[src/rtl/muldiv_if.sv]
// Request/result bundle for the sequential multiply/divide unit.
interface muldiv_if #(parameter int WIDTH = 32);
    logic             start;
    logic             op;
    logic [WIDTH-1:0] a;
    logic [WIDTH-1:0] b;
    logic             busy;
    logic             done;
    logic             div_zero;
    logic             hilo_write;
    logic [WIDTH-1:0] hi;
    logic [WIDTH-1:0] lo;

    modport master (
        output start, op, a, b,
        input  busy, done, div_zero, hilo_write, hi, lo
    );

    modport slave (
        input  start, op, a, b,
        output busy, done, div_zero, hilo_write, hi, lo
    );
endinterface

[src/rtl/muldiv_seq.sv]
// Signed MIPS-style multiply (radix-2 Booth) / divide (restoring) unit,
// one iteration per cycle, results published to HI/LO on entry to DONE.
module muldiv_seq #(
    parameter int WIDTH = 32
) (
    input  logic     clock,
    input  logic     reset,
    muldiv_if.slave  bus
);
    localparam logic [5:0] LAST = 6'(WIDTH - 1);

    typedef enum logic [2:0] {S_IDLE, S_MULT, S_DIV, S_FIX, S_DONE} state_t;

    state_t             state, state_nxt;
    logic [5:0]         cnt;
    logic [WIDTH-1:0]   mcand;      // multiplicand, or divisor magnitude
    logic [2*WIDTH:0]   booth;      // {acc, q, q-1}
    logic [WIDTH-1:0]   rem, quo;
    logic               neg_q, neg_r;
    logic [WIDTH-1:0]   hi_r, lo_r;
    logic               dz_r, hw_r;

    logic               accept;
    logic [WIDTH-1:0]   acc;
    logic [WIDTH:0]     bsum;
    logic [2*WIDTH:0]   booth_nxt;
    logic [WIDTH:0]     dtmp;
    logic [WIDTH+1:0]   ddiff;
    logic [WIDTH-1:0]   abs_a, abs_b;

    assign accept = bus.start && (state == S_IDLE || state == S_DONE);
    assign acc    = booth[2*WIDTH:WIDTH+1];
    assign abs_a  = bus.a[WIDTH-1] ? -bus.a : bus.a;
    assign abs_b  = bus.b[WIDTH-1] ? -bus.b : bus.b;

    // Sum kept one bit wider so -(-2^31) does not wrap before the shift.
    always_comb begin
        bsum = {acc[WIDTH-1], acc};
        case (booth[1:0])
            2'b01:   bsum = {acc[WIDTH-1], acc} + {mcand[WIDTH-1], mcand};
            2'b10:   bsum = {acc[WIDTH-1], acc} - {mcand[WIDTH-1], mcand};
            default: bsum = {acc[WIDTH-1], acc};
        endcase
        booth_nxt = {bsum, booth[WIDTH:1]};
    end

    assign dtmp  = {rem, quo[WIDTH-1]};
    assign ddiff = {1'b0, dtmp} - {2'b00, mcand};

    always_ff @(posedge clock) begin
        if (reset) state <= S_IDLE;
        else       state <= state_nxt;
    end

    always_comb begin
        state_nxt = state;
        case (state)
            S_IDLE, S_DONE: begin
                state_nxt = S_IDLE;
                if (bus.start) begin
                    if (!bus.op)          state_nxt = S_MULT;
                    else if (bus.b == '0) state_nxt = S_DONE;
                    else                  state_nxt = S_DIV;
                end
            end
            S_MULT:  if (cnt == LAST) state_nxt = S_DONE;
            S_DIV:   if (cnt == LAST) state_nxt = S_FIX;
            S_FIX:   state_nxt = S_DONE;
            default: state_nxt = S_IDLE;
        endcase
    end

    always_ff @(posedge clock) begin
        if (reset) begin
            cnt   <= '0;
            mcand <= '0;
            booth <= '0;
            rem   <= '0;
            quo   <= '0;
            neg_q <= 1'b0;
            neg_r <= 1'b0;
            hi_r  <= '0;
            lo_r  <= '0;
            dz_r  <= 1'b0;
            hw_r  <= 1'b0;
        end else begin
            dz_r <= 1'b0;
            hw_r <= 1'b0;
            case (state)
                S_IDLE, S_DONE: begin
                    if (accept) begin
                        cnt <= '0;
                        if (!bus.op) begin
                            mcand <= bus.a;
                            booth <= {{WIDTH{1'b0}}, bus.b, 1'b0};
                        end else if (bus.b == '0) begin
                            dz_r <= 1'b1;
                        end else begin
                            mcand <= abs_b;
                            rem   <= '0;
                            quo   <= abs_a;
                            neg_q <= bus.a[WIDTH-1] ^ bus.b[WIDTH-1];
                            neg_r <= bus.a[WIDTH-1];
                        end
                    end
                end
                S_MULT: begin
                    booth <= booth_nxt;
                    cnt   <= cnt + 6'd1;
                    if (cnt == LAST) begin
                        hi_r <= booth_nxt[2*WIDTH:WIDTH+1];
                        lo_r <= booth_nxt[WIDTH:1];
                        hw_r <= 1'b1;
                    end
                end
                S_DIV: begin
                    cnt <= cnt + 6'd1;
                    if (!ddiff[WIDTH+1]) begin
                        rem <= ddiff[WIDTH-1:0];
                        quo <= {quo[WIDTH-2:0], 1'b1};
                    end else begin
                        rem <= dtmp[WIDTH-1:0];
                        quo <= {quo[WIDTH-2:0], 1'b0};
                    end
                end
                S_FIX: begin
                    // -2^31 / -1 lands here with neg_q=0 and quo=0x80000000.
                    hi_r <= neg_r ? -rem : rem;
                    lo_r <= neg_q ? -quo : quo;
                    hw_r <= 1'b1;
                end
                default: ;
            endcase
        end
    end

    assign bus.busy       = (state == S_MULT) || (state == S_DIV) || (state == S_FIX);
    assign bus.done       = (state == S_DONE);
    assign bus.div_zero   = dz_r;
    assign bus.hilo_write = hw_r;
    assign bus.hi         = hi_r;
    assign bus.lo         = lo_r;
endmodule

[src/flat_wrapper.sv]
// flat-port wrapper written by rule: the top's interface ports become plain ports
module muldiv_seq_flat 
#(
    parameter int WIDTH = 32
)
  (clock, reset, bus_start, bus_op, bus_a, bus_b, bus_busy, bus_done, bus_div_zero, bus_hilo_write, bus_hi, bus_lo);
  muldiv_if #(.WIDTH(WIDTH)) bus_i ();
  input  logic clock;
  input  logic reset;
  input wire logic [$bits(bus_i.start)-1:0] bus_start;
  input wire logic [$bits(bus_i.op)-1:0] bus_op;
  input wire logic [$bits(bus_i.a)-1:0] bus_a;
  input wire logic [$bits(bus_i.b)-1:0] bus_b;
  output wire logic [$bits(bus_i.busy)-1:0] bus_busy;
  output wire logic [$bits(bus_i.done)-1:0] bus_done;
  output wire logic [$bits(bus_i.div_zero)-1:0] bus_div_zero;
  output wire logic [$bits(bus_i.hilo_write)-1:0] bus_hilo_write;
  output wire logic [$bits(bus_i.hi)-1:0] bus_hi;
  output wire logic [$bits(bus_i.lo)-1:0] bus_lo;
  assign bus_i.start = bus_start;
  assign bus_i.op = bus_op;
  assign bus_i.a = bus_a;
  assign bus_i.b = bus_b;
  assign bus_busy = bus_i.busy;
  assign bus_done = bus_i.done;
  assign bus_div_zero = bus_i.div_zero;
  assign bus_hilo_write = bus_i.hilo_write;
  assign bus_hi = bus_i.hi;
  assign bus_lo = bus_i.lo;
  muldiv_seq #(.WIDTH(WIDTH)) u_core (.clock(clock), .reset(reset), .bus(bus_i));
endmodule
[config.mk]
export PLATFORM = ihp-sg13g2
export DESIGN_NAME = muldiv_seq_flat
export DESIGN_NICKNAME = d
export VERILOG_FILES = /design/src/rtl/muldiv_if.sv /design/src/rtl/muldiv_seq.sv /design/src/flat_wrapper.sv
export SDC_FILE = /design/constraint.sdc
export NUM_CORES = 1
export LEC_CHECK = 0
export BUFFER_PORTS_ARGS = -buffer_cell sg13g2_buf_2
export CAP_MARGIN = 20
export CORE_MARGIN = 20
export CORE_UTILIZATION = 35
export DETAILED_ROUTE_END_ITERATION = 16
export PLACE_DENSITY = 0.6
export RECOVER_POWER = 25
export REMOVE_ABC_BUFFERS = 1
export SLEW_MARGIN = 5
export SYNTH_ARGS = -nofsm -noshare
export SYNTH_HDL_FRONTEND = slang
export SYNTH_SLANG_ARGS = --single-unit
export TNS_END_PERCENT = 10
[constraint.sdc]
create_clock -name clock -period 2.8 [get_ports clock]
set_input_delay 0.28 -clock clock [delete_from_list [all_inputs] [get_ports clock]]
set_output_delay 0.28 -clock clock [all_outputs]
set_load 0.02 [all_outputs]
Yosys cells after proc, flatten, opt, wreduce, memory -nomap -nowiden --
Index checks and enable logic that the tools add are counted.
Word-level totals: flip-flop bits (word level) 238, bits in latches 0, bits in writable memories 0, memory bits (read-only) 0, output and inout port bits 68, memories 0
Cells by class: add/subtract/negate cells 8, multipliers 0, divide/modulo/power cells 0, order comparisons 0, equal/unequal tests 14, shift operators 0, mux-type cells 35, bitwise gates (word level) 5, reductions and logical operators 20
Operators with widths (number):
- $mux W32 | 15
- $pmux W32 S2 | 4
- $mux W65 | 2
- $pmux W65 S2 | 1
- $neg A32 Y32 | 4
- $pmux W33 S2 | 1
- $sub A33 B32 Y34 | 1
- $add A32 B32 Y33 | 1
- $sub A32 B32 Y33 | 1
- $logic_not A32 Y1 | 1
- $mux W3 | 5
- $pmux W3 S4 | 1
- $pmux W6 S2 | 1
- $ne A2 B2 Y1 const B | 4
- $reduce_and A4 Y1 | 2
- $reduce_bool A2 Y1 | 4
- $add A6 B1 Y6 const B | 1
- $eq A3 B2 Y1 const B | 2
- $eq A6 B5 Y1 const B | 1
- $mux W6 | 1
- $ne A2 B1 Y1 const B | 3
- $reduce_and A2 Y1 | 3
- $reduce_and A3 Y1 | 2
- $not A1 Y1 | 4
- other kinds (12) | 17

Logic depth before layout (Yosys ltp) --
Gate-level depths: netlist (run 1).
word-level depth 6, depth in mapped cells 27, depth with buffers taken out 18

Worst setup path after synthesis (run 1) --
OpenSTA, ideal clock, no wires.
kind in2reg, start point in bus_b[0], end point reg u_core.quo[10], library setup time 0.126 ns, data arrival time 2.964 ns, data required time 2.674 ns, path slack -0.291 ns, stages on the path 27, path buffers 9, path through buf_8 > or4_1 > buf_2 > nor4_2 > nand4_1 > nand2b_1 > or4_1 > buf_2 > or4_1 > buf_2 > nor3_2 > nand2b_1 > nor3_2 > nand2b_1 > or2_1 > buf_2 > or3_1 > buf_4 > nor2_2 > or2_1 > buf_2 > buf_8 > buf_8 > nand2_1 > o21ai_1 > nand2_1 > a21oi_1
Between the ends: cells in the longest elaborated chain, start to end 3
RTL lines:
- start, declared | RTL line flat_wrapper.sv:13 | input wire logic [$bits(bus_i.b)-1:0] bus_b;
- $logic_not A32 Y1 | RTL line muldiv_seq.sv:96 | end else if (bus.b == '0) begin
- $ne A2 B2 Y1 (no line)
- $reduce_and A4 Y1 (no line)
- end signal, assigned | RTL line muldiv_seq.sv:101 | quo <= abs_a;
- end signal, assigned | RTL line muldiv_seq.sv:120 | quo <= {quo[WIDTH-2:0], 1'b1};
- end signal, assigned | RTL line muldiv_seq.sv:123 | quo <= {quo[WIDTH-2:0], 1'b0};
- end, declared | RTL line muldiv_seq.sv:18 | logic [WIDTH-1:0] rem, quo;
No other way between the ends. A chain may end at the register's enable or synchronous reset.

Final worst setup path (run 1) --
start point reg u_core.mcand[1], end point reg u_core.hi_r[30], in the netlist u_core.bus.hi[30]
Between the ends: cells in the longest elaborated chain, start to end 4
RTL lines:
- start, declared | RTL line muldiv_seq.sv:16 | logic [WIDTH-1:0] mcand;
- start signal, assigned | RTL line muldiv_seq.sv:94 | mcand <= bus.a;
- start signal, assigned | RTL line muldiv_seq.sv:99 | mcand <= abs_b;
- $sub A32 B32 Y33 or $add A32 B32 Y33 (tied branches) | RTL line muldiv_seq.sv:41, muldiv_seq.sv:40
- $pmux W33 S2 * | RTL line muldiv_seq.sv:39 | case (booth[1:0])
- $mux W32 * | RTL line muldiv_seq.sv:110 | if (cnt == LAST) begin
- $pmux W32 S2 * | RTL line muldiv_seq.sv:89 | case (state)
- end signal, assigned | RTL line muldiv_seq.sv:111 | hi_r <= booth_nxt[2*WIDTH:WIDTH+1];
- end signal, assigned | RTL line muldiv_seq.sv:128 | hi_r <= neg_r ? -rem : rem;
- end, declared | RTL line muldiv_seq.sv:20 | logic [WIDTH-1:0] hi_r, lo_r;
Every way passes the cells marked *; elsewhere a longest branch is shown, timed or not. The select of a mux whose other input is x is not followed.

==> results of run 1 <==
[cells by family after synthesis]
kind of cell	after synthesis
compound gates	599
xor+xnor	267
buf+inv	453
flops	238
mux	37
other cells	1
simple gates	1157
[cell usage after synthesis]
| cell | number |
|---|---|
| nand3_1 | 81 |
| nor2_1 | 317 |
| mux2_1 | 37 |
| a21o_1 | 19 |
| buf_2 | 61 |
| or2_1 | 28 |
| nor4_1 | 18 |
| nor4_2 | 6 |
| a22oi_1 | 31 |
| nor2b_2 | 1 |
| nor3_2 | 4 |
| buf_16 | 1 |
| tiehi | 1 |
| xor2_1 | 103 |
| nand2b_1 | 57 |
| a221oi_1 | 73 |
| nand2_2 | 2 |
| buf_4 | 24 |
| nand2_1 | 350 |
| or4_1 | 17 |
| nand3b_1 | 12 |
| dfrbpq_1 | 238 |
| inv_1 | 85 |
| and3_1 | 10 |
| buf_8 | 10 |
| nor2b_1 | 37 |
| and2_1 | 60 |
| and4_1 | 5 |
| nand4_1 | 29 |
| nor2_2 | 2 |
| or3_1 | 16 |
| a21oi_1 | 236 |
| buf_1 | 272 |
| nor3_1 | 105 |
| o21ai_1 | 240 |
| xnor2_1 | 164 |
[per-layer routing]
| metal | part of all wire [%] | vias up | global-route usage (%) |
|---|---|---|---|
| Metal5 | 0.054 | - | 0 |
| Metal4 | 2.6 | 4 | 0.006601 |
| Metal3 | 48 | 344 | 15.73 |
| Metal2 | 49 | 8841 | 20.32 |
| Metal1 | - | 10480 | - |
[worst max path at each step]
stage	start	end	cells past startpoint
final	u_core.mcand[1]$_SDFFE_PP0P_	u_core.bus.hi[30]$_SDFFE_PP0P_	26
after global routing	u_core.mcand[8]$_SDFFE_PP0P_	u_core.bus.hi[30]$_SDFFE_PP0P_	24
after detailed placement	u_core.mcand[4]$_SDFFE_PP0P_	u_core.booth[63]$_SDFFE_PP0P_	23
after floorplan	u_core.booth[1]$_SDFFE_PP0P_	u_core.booth[62]$_SDFFE_PP0P_	18
after global placement	u_core.mcand[4]$_SDFFE_PP0P_	u_core.bus.hi[30]$_SDFFE_PP0P_	23
after CTS	u_core.booth[0]$_SDFFE_PP0P_	u_core.bus.hi[2]$_SDFFE_PP0P_	39
[registers in the layout, summed over array words and instances (netlist names)]
| name | flops |
|---|---|
| u_core.booth | 65 |
| u_core.bus.div_zero | 1 |
| u_core.bus.hi | 32 |
| u_core.bus.hilo_write | 1 |
| u_core.bus.lo | 32 |
| u_core.cnt | 6 |
| u_core.mcand | 32 |
| u_core.neg_q | 1 |
| u_core.neg_r | 1 |
| u_core.quo | 32 |
| u_core.rem | 32 |
| u_core.state | 3 |
[through the flow]
step | cells | util, % | setup WS [ps] | total power (W)
CTS | 3454 | 42.86 | -286.6 | 0.01022
finish | 3449 | 43.14 | -415.7 | 0.01025
detailed placement | 3345 | 40.25 | -460.3 | 0.006813
global placement | 3345 | 40.25 | -486.7 | 0.006805
global route | 3449 | 43.14 | -659.3 | 0.01064
floorplan | 2621 | - | -800.8 | 0.006003
[report_power, final]
part	switching [W]	total (W)	internal [W]
registers	0.0000961	0.00488	0.00479
clock network	0.00117	0.00330	0.00213
logic	0.00117	0.00207	0.000903
total	0.00243	0.0103	0.00782
[cell type report]
class / count / area (um^2)
Clock inverter: 1 / 7.258
Clock buffer: 41 / 1860
Timing Repair Buffer: 786 / 6682
Inverter: 85 / 462.7
Sequential cell: 238 / 11670
Fill cell: 6413 / 56770
Multi-Input combinational cell: 2060 / 20670
Tie cell: 238 / 1727
[what timing repair did]
| action | 4_1_cts | 5_1_grt |
|---|---|---|
| setup endpoints to repair | 59 | 142 |
| gates resized for setup | 45 | 71 |
| cloned | 0 | 0 |
| hold buffers | 0 | 0 |
| setup buffers | 67 | 28 |
| pin swaps | 45 | 76 |
==> flow_summary.json, run 1 <==
{
  "hold_depth": 2,
  "startpoint_type": "flip-flop",
  "ios": 136,
  "die_area_mm2": 0.1286,
  "cp_common_cell": "buf_1",
  "critPathSlowestCell": "or4_1",
  "postLayoutCellArea_mm2": 0.04308,
  "yosys.area_share.xor_xnor_pct": 10.91,
  "drt_iter0_drc": 938,
  "fin_ws_ps": -415.7,
  "endpoint_kind": "flip-flop",
  "violations": "negative setup slack",
  "start_util_pct": 35.59,
  "nNetsFinal": 3516,
  "r2r_slack_ps": -420,
  "holdPathEnd": "u_core.booth[26]$_SDFFE_PP0P_",
  "ys_seq_area_share_pct": 32.81,
  "criticalPathCategory": "flip-flop to flip-flop",
  "grt_pass1_wl_um": 135000,
  "cp.required_ps": 2930,
  "clk_latency_ps": 270,
  "final-hold-violation-count": 0,
  "relSlewSlack_pct": 81.14,
  "insertedDiodeCount": 0,
  "core_area_mm2": 0.09984,
  "ctsLongestPathBuffers": 3,
  "hpwl_um": 71390,
  "vias_per_cell": 5.703,
  "synth_comb_area_leader": "simple AND/OR/NAND/NOR gates",
  "outcome": "finished, violations left",
  "antenna_found_initial": 0,
  "cts_max_level": 3,
  "syn2layout_area_growth_pct": 21.23,
  "rsz0062_at_grt": "yes",
  "wl_metal3_um": 43060,
  "ys_ff_latch": 238,
  "power_density_mw_per_mm2": 238.0,
  "reg2reg_depth": 26,
  "synth_compound_area_share_pct": 16.76,
  "hold_start": "reset",
  "wirelength_metal2_um": 43450,
  "wl_metal4_um": 2298,
  "drc_errors": 0,
  "wl_per_cell_um": 25.76,
  "reg2reg_from": "u_core.mcand[1]$_SDFFE_PP0P_",
  "tritoncts": "done",
  "synth.area.mux_share_pct": 1.889,
  "crit_buf_inv": 8,
  "slowest_delay_ps": 230,
  "tns_ps": -13780,
  "rows": 83,
  "gp_congestion": 0.5330,
  "tightest_slew_ps": 473.0,
  "leakagePower_nw": 3711,
  "synth_top_cell_area_share_pct": 32.81,
  "syn_inst": 2752,
  "synth-warning-count": 1,
  "drv_fanout": 0,
  "min_period_ps": 3216,
  "path_max_fanout": 7,
  "synth_top_area_cell": "dfrbpq_1",
  "routed-via-count": 19670,
  "netlist_top_cells_area": "dfrbpq_1 33%, nand2_1 7.1%, xnor2_1 6.7%, nor2_1 6.5%, o21ai_1 6.1%",
  "holdWs_ps": 255.3,
  "hp-class": "input port to flip-flop",
  "clock-sinks": 238,
  "crit_family": "simple AND/OR/NAND/NOR gates",
  "cp_data_arrival_time_ps": 3350,
  "grt_pass1_vias": 19790,
  "tap_cells": 0,
  "avgSynthCellArea_um2": 12.91,
  "clkSlewWorstSetupHoldPaths_ps": 20,
  "final_common_cell": "buf_1",
  "root_buffer": "buf_16",
  "irDropWorstVdd_uv": 8531,
  "grt_util_all_layers_pct": 8.917,
  "maxClockFrequency_ghz": 0.3110,
  "drv_cap": 0,
  "setup_viol": 54,
  "drt-total-wl_um": 88850,
  "die_w_um": 358.6,
  "drv_slew": 0,
  "place_area_mm2": 0.04019,
  "synth-simple-area-share_pct": 27.42,
  "fin_skew_ps": 6.963,
  "synth_cell_type_count": 36,
  "port_buffers": 135,
  "grt_overflow_total": 0,
  "final_cell_mix": "596 x buf_1, 333 x nand2_1, 311 x nor2_1",
  "grt_max_degree": 9,
  "synth_area_mm2": 0.03554,
  "cts_made_buffers": 39,
  "drive_gt1_share_pct": 9.452,
  "die_y_um": 358.6,
  "ant_nets": 0,
  "r2r-end": "u_core.bus.hi[30]$_SDFFE_PP0P_",
  "drt-pass1-iter-count": 5,
  "period_share_pct": 114.8
}
Note: power is estimated with default switching activity, not from simulation.
==> run 2: changes to the inputs <==
--- a/config.mk
+++ b/config.mk
@@ -12,7 +12,6 @@
 export DETAILED_ROUTE_END_ITERATION = 16
 export PLACE_DENSITY = 0.6
 export RECOVER_POWER = 25
-export REMOVE_ABC_BUFFERS = 1
 export SLEW_MARGIN = 5
 export SYNTH_ARGS = -nofsm -noshare
 export SYNTH_HDL_FRONTEND = slang
==> run 2 against run 1 <==
The run still ends with negative setup slack unresolved. Clock skew increased by 3.9 ps. First-iteration DRC count is the same. Global-route usage is 0.051 points lower. Final cell count shrank 0.90%. Via count is 2.1% lower. Wire length is 0.23% lower. Utilization shrank 0.30 points. Count of clock-buffer cells in the layout stayed put. Flip-flop and latch count unchanged. Worst setup slack better by 18 ps. Hold slack gained 40 ps. Power shrank 1.1%. Largest cell class unchanged. Largest power group unchanged. Highest routed layer unchanged.
==> flow_summary.json, run 2 (synthesis results as in run 1) <==
{
  "outcome": "finished, violations left",
  "violations": "negative setup slack",
  "cp_data_arrival_time_ps": 3350,
  "drive_gt1_share_pct": 10.36,
  "stdcell_count": 3418,
  "routed-via-count": 19250,
  "nNetsFinal": 3485,
  "largest_reg_flops": 65,
  "final_cell_mix": "548 x buf_1, 323 x nand2_1, 313 x nor2_1",
  "drt_iter0_drc": 938,
  "place_ws_ps": -460.1,
  "top_register": "u_core.booth",
  "drt-pass1-iter-count": 5,
  "final_common_cell": "buf_1",
  "vias_per_cell": 5.633,
  "tightest_slew_ps": 571.6,
  "final-hold-violation-count": 0,
  "grt_max_degree": 9,
  "min_period_ps": 3198,
  "cts_max_level": 3,
  "hold_depth": 2,
  "clock-sinks": 238,
  "insertedDiodeCount": 0,
  "fin_ws_ps": -398.0,
  "drv_slew": 0,
  "maxClockFrequency_ghz": 0.3127,
  "clkSlewWorstSetupHoldPaths_ps": 20,
  "die_area_mm2": 0.1286,
  "syn2layout_area_growth_pct": 20.38,
  "fill_cells": 6421,
  "leakagePower_nw": 3735,
  "drt-total-wl_um": 88650,
  "endpoint_kind": "flip-flop",
  "cts_made_buffers": 39,
  "start_util_pct": 35.59,
  "hpwl_um": 71790,
  "hp-class": "flip-flop to flip-flop",
  "startpoint_type": "flip-flop",
  "rsz0062_at_grt": "yes",
  "root_buffer": "buf_16",
  "relSlewSlack_pct": 77.20,
  "ant_nets": 0,
  "wl_per_cell_um": 25.94,
  "setup_viol": 57,
  "ios": 136,
  "grt_pass1_vias": 19630,
  "path_max_fanout": 4,
  "rows": 83,
  "dp_cells": 3323,
  "drv_cap": 0,
  "period_share_pct": 114.2,
  "antenna_found_initial": 0,
  "tritoncts": "done",
  "port_buffers": 135,
  "reg2reg_depth": 23,
  "irDropWorstVdd_uv": 5077,
  "power_density_mw_per_mm2": 237.1,
  "tap_cells": 0,
  "fin_skew_ps": 10.87,
  "die_y_um": 358.6,
  "drc_errors": 0,
  "gp_congestion": 0.5342,
  "clk_latency_ps": 270,
  "grt_util_all_layers_pct": 8.866,
  "criticalPathCategory": "flip-flop to flip-flop",
  "grt_pass1_wl_um": 133600,
  "fin_util_pct": 42.84,
  "drv_fanout": 0,
  "ctsLongestPathBuffers": 3,
  "die_w_um": 358.6,
  "core_area_mm2": 0.09984,
  "cp.required_ps": 2950,
  "grt_overflow_total": 0
}
[run 2: changes by cell type in the layout (fill, tap and decap cells not counted), moves of 5 or more]
cell / before / now
buf_2: 144 / 166
nand2_2: 19 / 29
buf_8: 32 / 27
a21oi_2: 19 / 25
nand2_1: 333 / 323
a21oi_1: 217 / 211
buf_1: 596 / 548
[run 2: layout make-up]
cell class | count | area (um^2) | share of cell area [%]
tie cells | 238 | 1727 | 4.038
inverters | 85 | 462.7 | 1.082
multi-input cells | 2060 | 20690 | 48.37
clock inverters | 1 | 7.258 | 0.01697
flip-flops and latches | 238 | 11670 | 27.29
repair buffers | 755 | 6354 | 14.85
clock buffers | 41 | 1860 | 4.347
[run 2: power by group]
group	internal, W	switching, W
Clock	0.00213	0.00112
Combinational	0.000850	0.00115
Sequential	0.00479	0.0000962
Total	0.00777	0.00237
[run 2: per-layer routing]
metal	GRT usage (%)	vias up	routed length, um
Metal5	0.1039	-	226
Metal4	0.003301	5	1659
Metal2	18.38	8543	40780
Metal3	17.00	301	45990
Metal1	-	10410	-
[run 2: final timing paths]
| check | endpoint | start | slack, ps |
|---|---|---|---|
| min reg2reg | u_core.booth[63]$_SDFFE_PP0P_ | u_core.booth[63]$_SDFFE_PP0P_ | 300 |
| max | u_core.booth[62]$_SDFFE_PP0P_ | u_core.mcand[7]$_SDFFE_PP0P_ | -400 |
| max reg2reg | u_core.booth[62]$_SDFFE_PP0P_ | u_core.mcand[7]$_SDFFE_PP0P_ | -400 |
| min | u_core.booth[63]$_SDFFE_PP0P_ | u_core.booth[63]$_SDFFE_PP0P_ | 300 |
[run 2: critical path, stage by stage, from the launching register on]
cell      delay, ps
dfrbpq_2        190
nor4_2          230
nand4_1         210
buf_4           140
or3_1           160
a221oi_1        170
buf_2           130
nor2_2           40
o21ai_1          90
buf_2           110
nor3_2           40
o21ai_1         100
buf_2           110
nand4_1         160
nand4_1         110
o21ai_1         110
buf_2           120
nand3_1          60
nand4_1         130
a22oi_1         140
nand4_1         150
xnor2_1         160
o21ai_1         110
and2_1          100
[run 2: metrics by stage]
step	power (W)	area [um^2]	TNS, ps	hold WS (ps)
3_5_place_dp	0.006786	39920	-36250	288.3
5_1_grt	0.01053	42780	-30570	278.4
6_report	0.01014	42780	-11230	295.8
3_3_place_gp	0.006778	39920	-31950	283.7
2_1_floorplan	0.006190	37260	-18520	269.1
4_1_cts	0.01009	42240	-7280	253.2
[run 2: repair_timing]
action | 4_1_cts | 5_1_grt
hold buffers | 0 | 0
cloned | 0 | 0
resized for setup | 42 | 83
endpoints found under the setup margin | 91 | 141
setup buffers | 29 | 25
pin swaps | 62 | 93
==> run 3: changes to the inputs <==
--- a/config.mk
+++ b/config.mk
@@ -10,7 +10,7 @@
 export CORE_MARGIN = 20
 export CORE_UTILIZATION = 35
 export DETAILED_ROUTE_END_ITERATION = 16
-export PLACE_DENSITY = 0.6
+export PLACE_DENSITY = 0.53
 export RECOVER_POWER = 25
 export SLEW_MARGIN = 5
 export SYNTH_ARGS = -nofsm -noshare
==> run 3 against run 2 <==
The flow still finishes with violations (negative setup slack). Worst setup slack lost 87 ps. Count of clock-buffer cells in the layout is the same. Die area did not move. Critical path depth grew 2. Flip-flop and latch count did not move. Largest power group unchanged.
==> flow_summary.json, run 3 (synthesis results as in run 1) <==
{
  "outcome": "finished, violations left",
  "violations": "negative setup slack",
  "final_common_cell": "buf_1",
  "hold_depth": 2,
  "reg2reg_depth": 25,
  "min_period_ps": 3285,
  "grt_max_degree": 9,
  "irDropWorstVdd_uv": 9377,
  "hp-class": "input port to flip-flop",
  "wl_metal4_um": 2655,
  "place_area_mm2": 0.04021,
  "setup_viol": 58,
  "drt_iter0_drc": 1031,
  "power_density_mw_per_mm2": 236.7,
  "leakagePower_nw": 3716,
  "ant_nets": 0,
  "drive_gt1_share_pct": 10.74,
  "grt_overflow_total": 0,
  "largest_reg_flops": 65,
  "grt_pass1_vias": 20000,
  "critPathSlowestCell": "xnor2_1",
  "fin_util_pct": 43.45,
  "stdcell_count": 3472,
  "drt-total-wl_um": 93840,
  "clkSlewWorstSetupHoldPaths_ps": 20,
  "postLayoutCellArea_mm2": 0.04338,
  "slowest_delay_ps": 200,
  "tritoncts": "done",
  "core_area_mm2": 0.09984,
  "fin_ws_ps": -485.1,
  "crit_buf_inv": 7,
  "criticalPathCategory": "flip-flop to flip-flop",
  "start_util_pct": 35.59,
  "tightest_slew_ps": 565.9,
  "drc_errors": 0,
  "top_register": "u_core.booth",
  "period_share_pct": 117.3,
  "port_buffers": 135,
  "wl_metal3_um": 46250,
  "clk_latency_ps": 270,
  "endpoint_kind": "flip-flop",
  "die_area_mm2": 0.1286,
  "insertedDiodeCount": 0,
  "root_buffer": "buf_16",
  "place_ws_ps": -575.2,
  "grt_pass1_wl_um": 140600,
  "gp_congestion": 0.5321,
  "ios": 136,
  "startpoint_type": "flip-flop",
  "cts_max_level": 3,
  "routed-via-count": 19970,
  "syn2layout_area_growth_pct": 22.09,
  "drt-pass1-iter-count": 5,
  "die_y_um": 358.6,
  "clock-sinks": 238,
  "rsz0062_at_grt": "yes",
  "ctsLongestPathBuffers": 3,
  "dp_cells": 3357,
  "relSlewSlack_pct": 77.43,
  "cp_data_arrival_time_ps": 3440,
  "grt_util_all_layers_pct": 9.353,
  "antenna_found_initial": 0,
  "multi_input_area_mm2": 0.02078,
  "wl_per_cell_um": 27.03,
  "final-hold-violation-count": 0,
  "seq_area_mm2": 0.01167,
  "crit_family": "simple AND/OR/NAND/NOR gates",
  "die_w_um": 358.6,
  "nNetsFinal": 3539,
  "fill_cells": 6330,
  "cp.required_ps": 2960,
  "vias_per_cell": 5.752,
  "cts_made_buffers": 39,
  "drv_fanout": 0,
  "maxClockFrequency_ghz": 0.3044,
  "rows": 83,
  "path_max_fanout": 6,
  "drv_cap": 0,
  "finalPower_w": 0.01027,
  "hpwl_um": 76460,
  "tap_cells": 0,
  "worst-path-stages": 25,
  "drv_slew": 0,
  "wirelength_metal2_um": 44910,
  "final_cell_mix": "604 x buf_1, 316 x nand2_1, 311 x nor2_1",
  "fin_skew_ps": 8.478
}
run 3: cell types whose count changed in the layout (fill, tap and decap cells not counted), moves of 4 or more:
cell     before  now
a21oi_1     211  202
a21oi_2      25   34
buf_1       548  604
buf_2       166  158
buf_8        27   31
nand2_1     323  316
nand2_2      29   36
run 3: area by class of cell:
type / instances / share of cell area, %
timing repair buffer: 809 / 15.84
inverter: 85 / 1.066
tie: 238 / 3.981
sequential: 238 / 26.90
clock inverter: 1 / 0.01673
multi-input combinational: 2060 / 47.90
clock buffer: 41 / 4.287
run 3: timing repair:
item,CTS,global route
setup buffers,64,25
hold buffers,0,0
endpoints found under the hold margin,0,0
endpoints found under the setup margin,94,139
gates resized for setup,54,99
pin swaps,72,93
run 3: layer usage:
metal	vias to the layer above	GRT usage, %	share of wire, %
Metal3	501	16.91	49
Metal2	8948	20.70	48
Metal4	4	0.1056	2.8
Metal1	10520	-	-
Metal5	-	0	0.027
run 3: per-stage QoR:
step / setup TNS, ps / hold slack, ps
floorplan: -18520 / 269.1
global route: -33200 / 187.8
detailed placement: -42600 / 285.4
global placement: -33420 / 284.0
CTS: -12380 / 168.2
finish: -15840 / 213.8
run 3: path summary, 6_finish.rpt:
path | startpoint | to | slack (ps)
worst min-delay path | reset | u_core.mcand[15]$_SDFFE_PP0P_ | 210
worst min register to register | u_core.booth[63]$_SDFFE_PP0P_ | u_core.booth[63]$_SDFFE_PP0P_ | 300
worst max register to register | u_core.mcand[1]$_SDFFE_PP0P_ | u_core.bus.hi[29]$_SDFFE_PP0P_ | -490
worst max-delay path | u_core.mcand[1]$_SDFFE_PP0P_ | u_core.bus.hi[29]$_SDFFE_PP0P_ | -490
run 3: report_power, final:
| group | switching [W] | internal, W | total (W) |
|---|---|---|---|
| sequential | 0.0000979 | 0.00479 | 0.00488 |
| combinational | 0.00121 | 0.000910 | 0.00212 |
| clock | 0.00113 | 0.00213 | 0.00327 |
run 3: worst register-to-register path, delay by kind of cell (launching register included):
family	cells	stage delay, ps
AND/OR/NAND/NOR	12	1450
XOR/XNOR	1	200
flip-flops	1	190
AO/OA/AOI/OAI	5	590
buffers and inverters	7	740
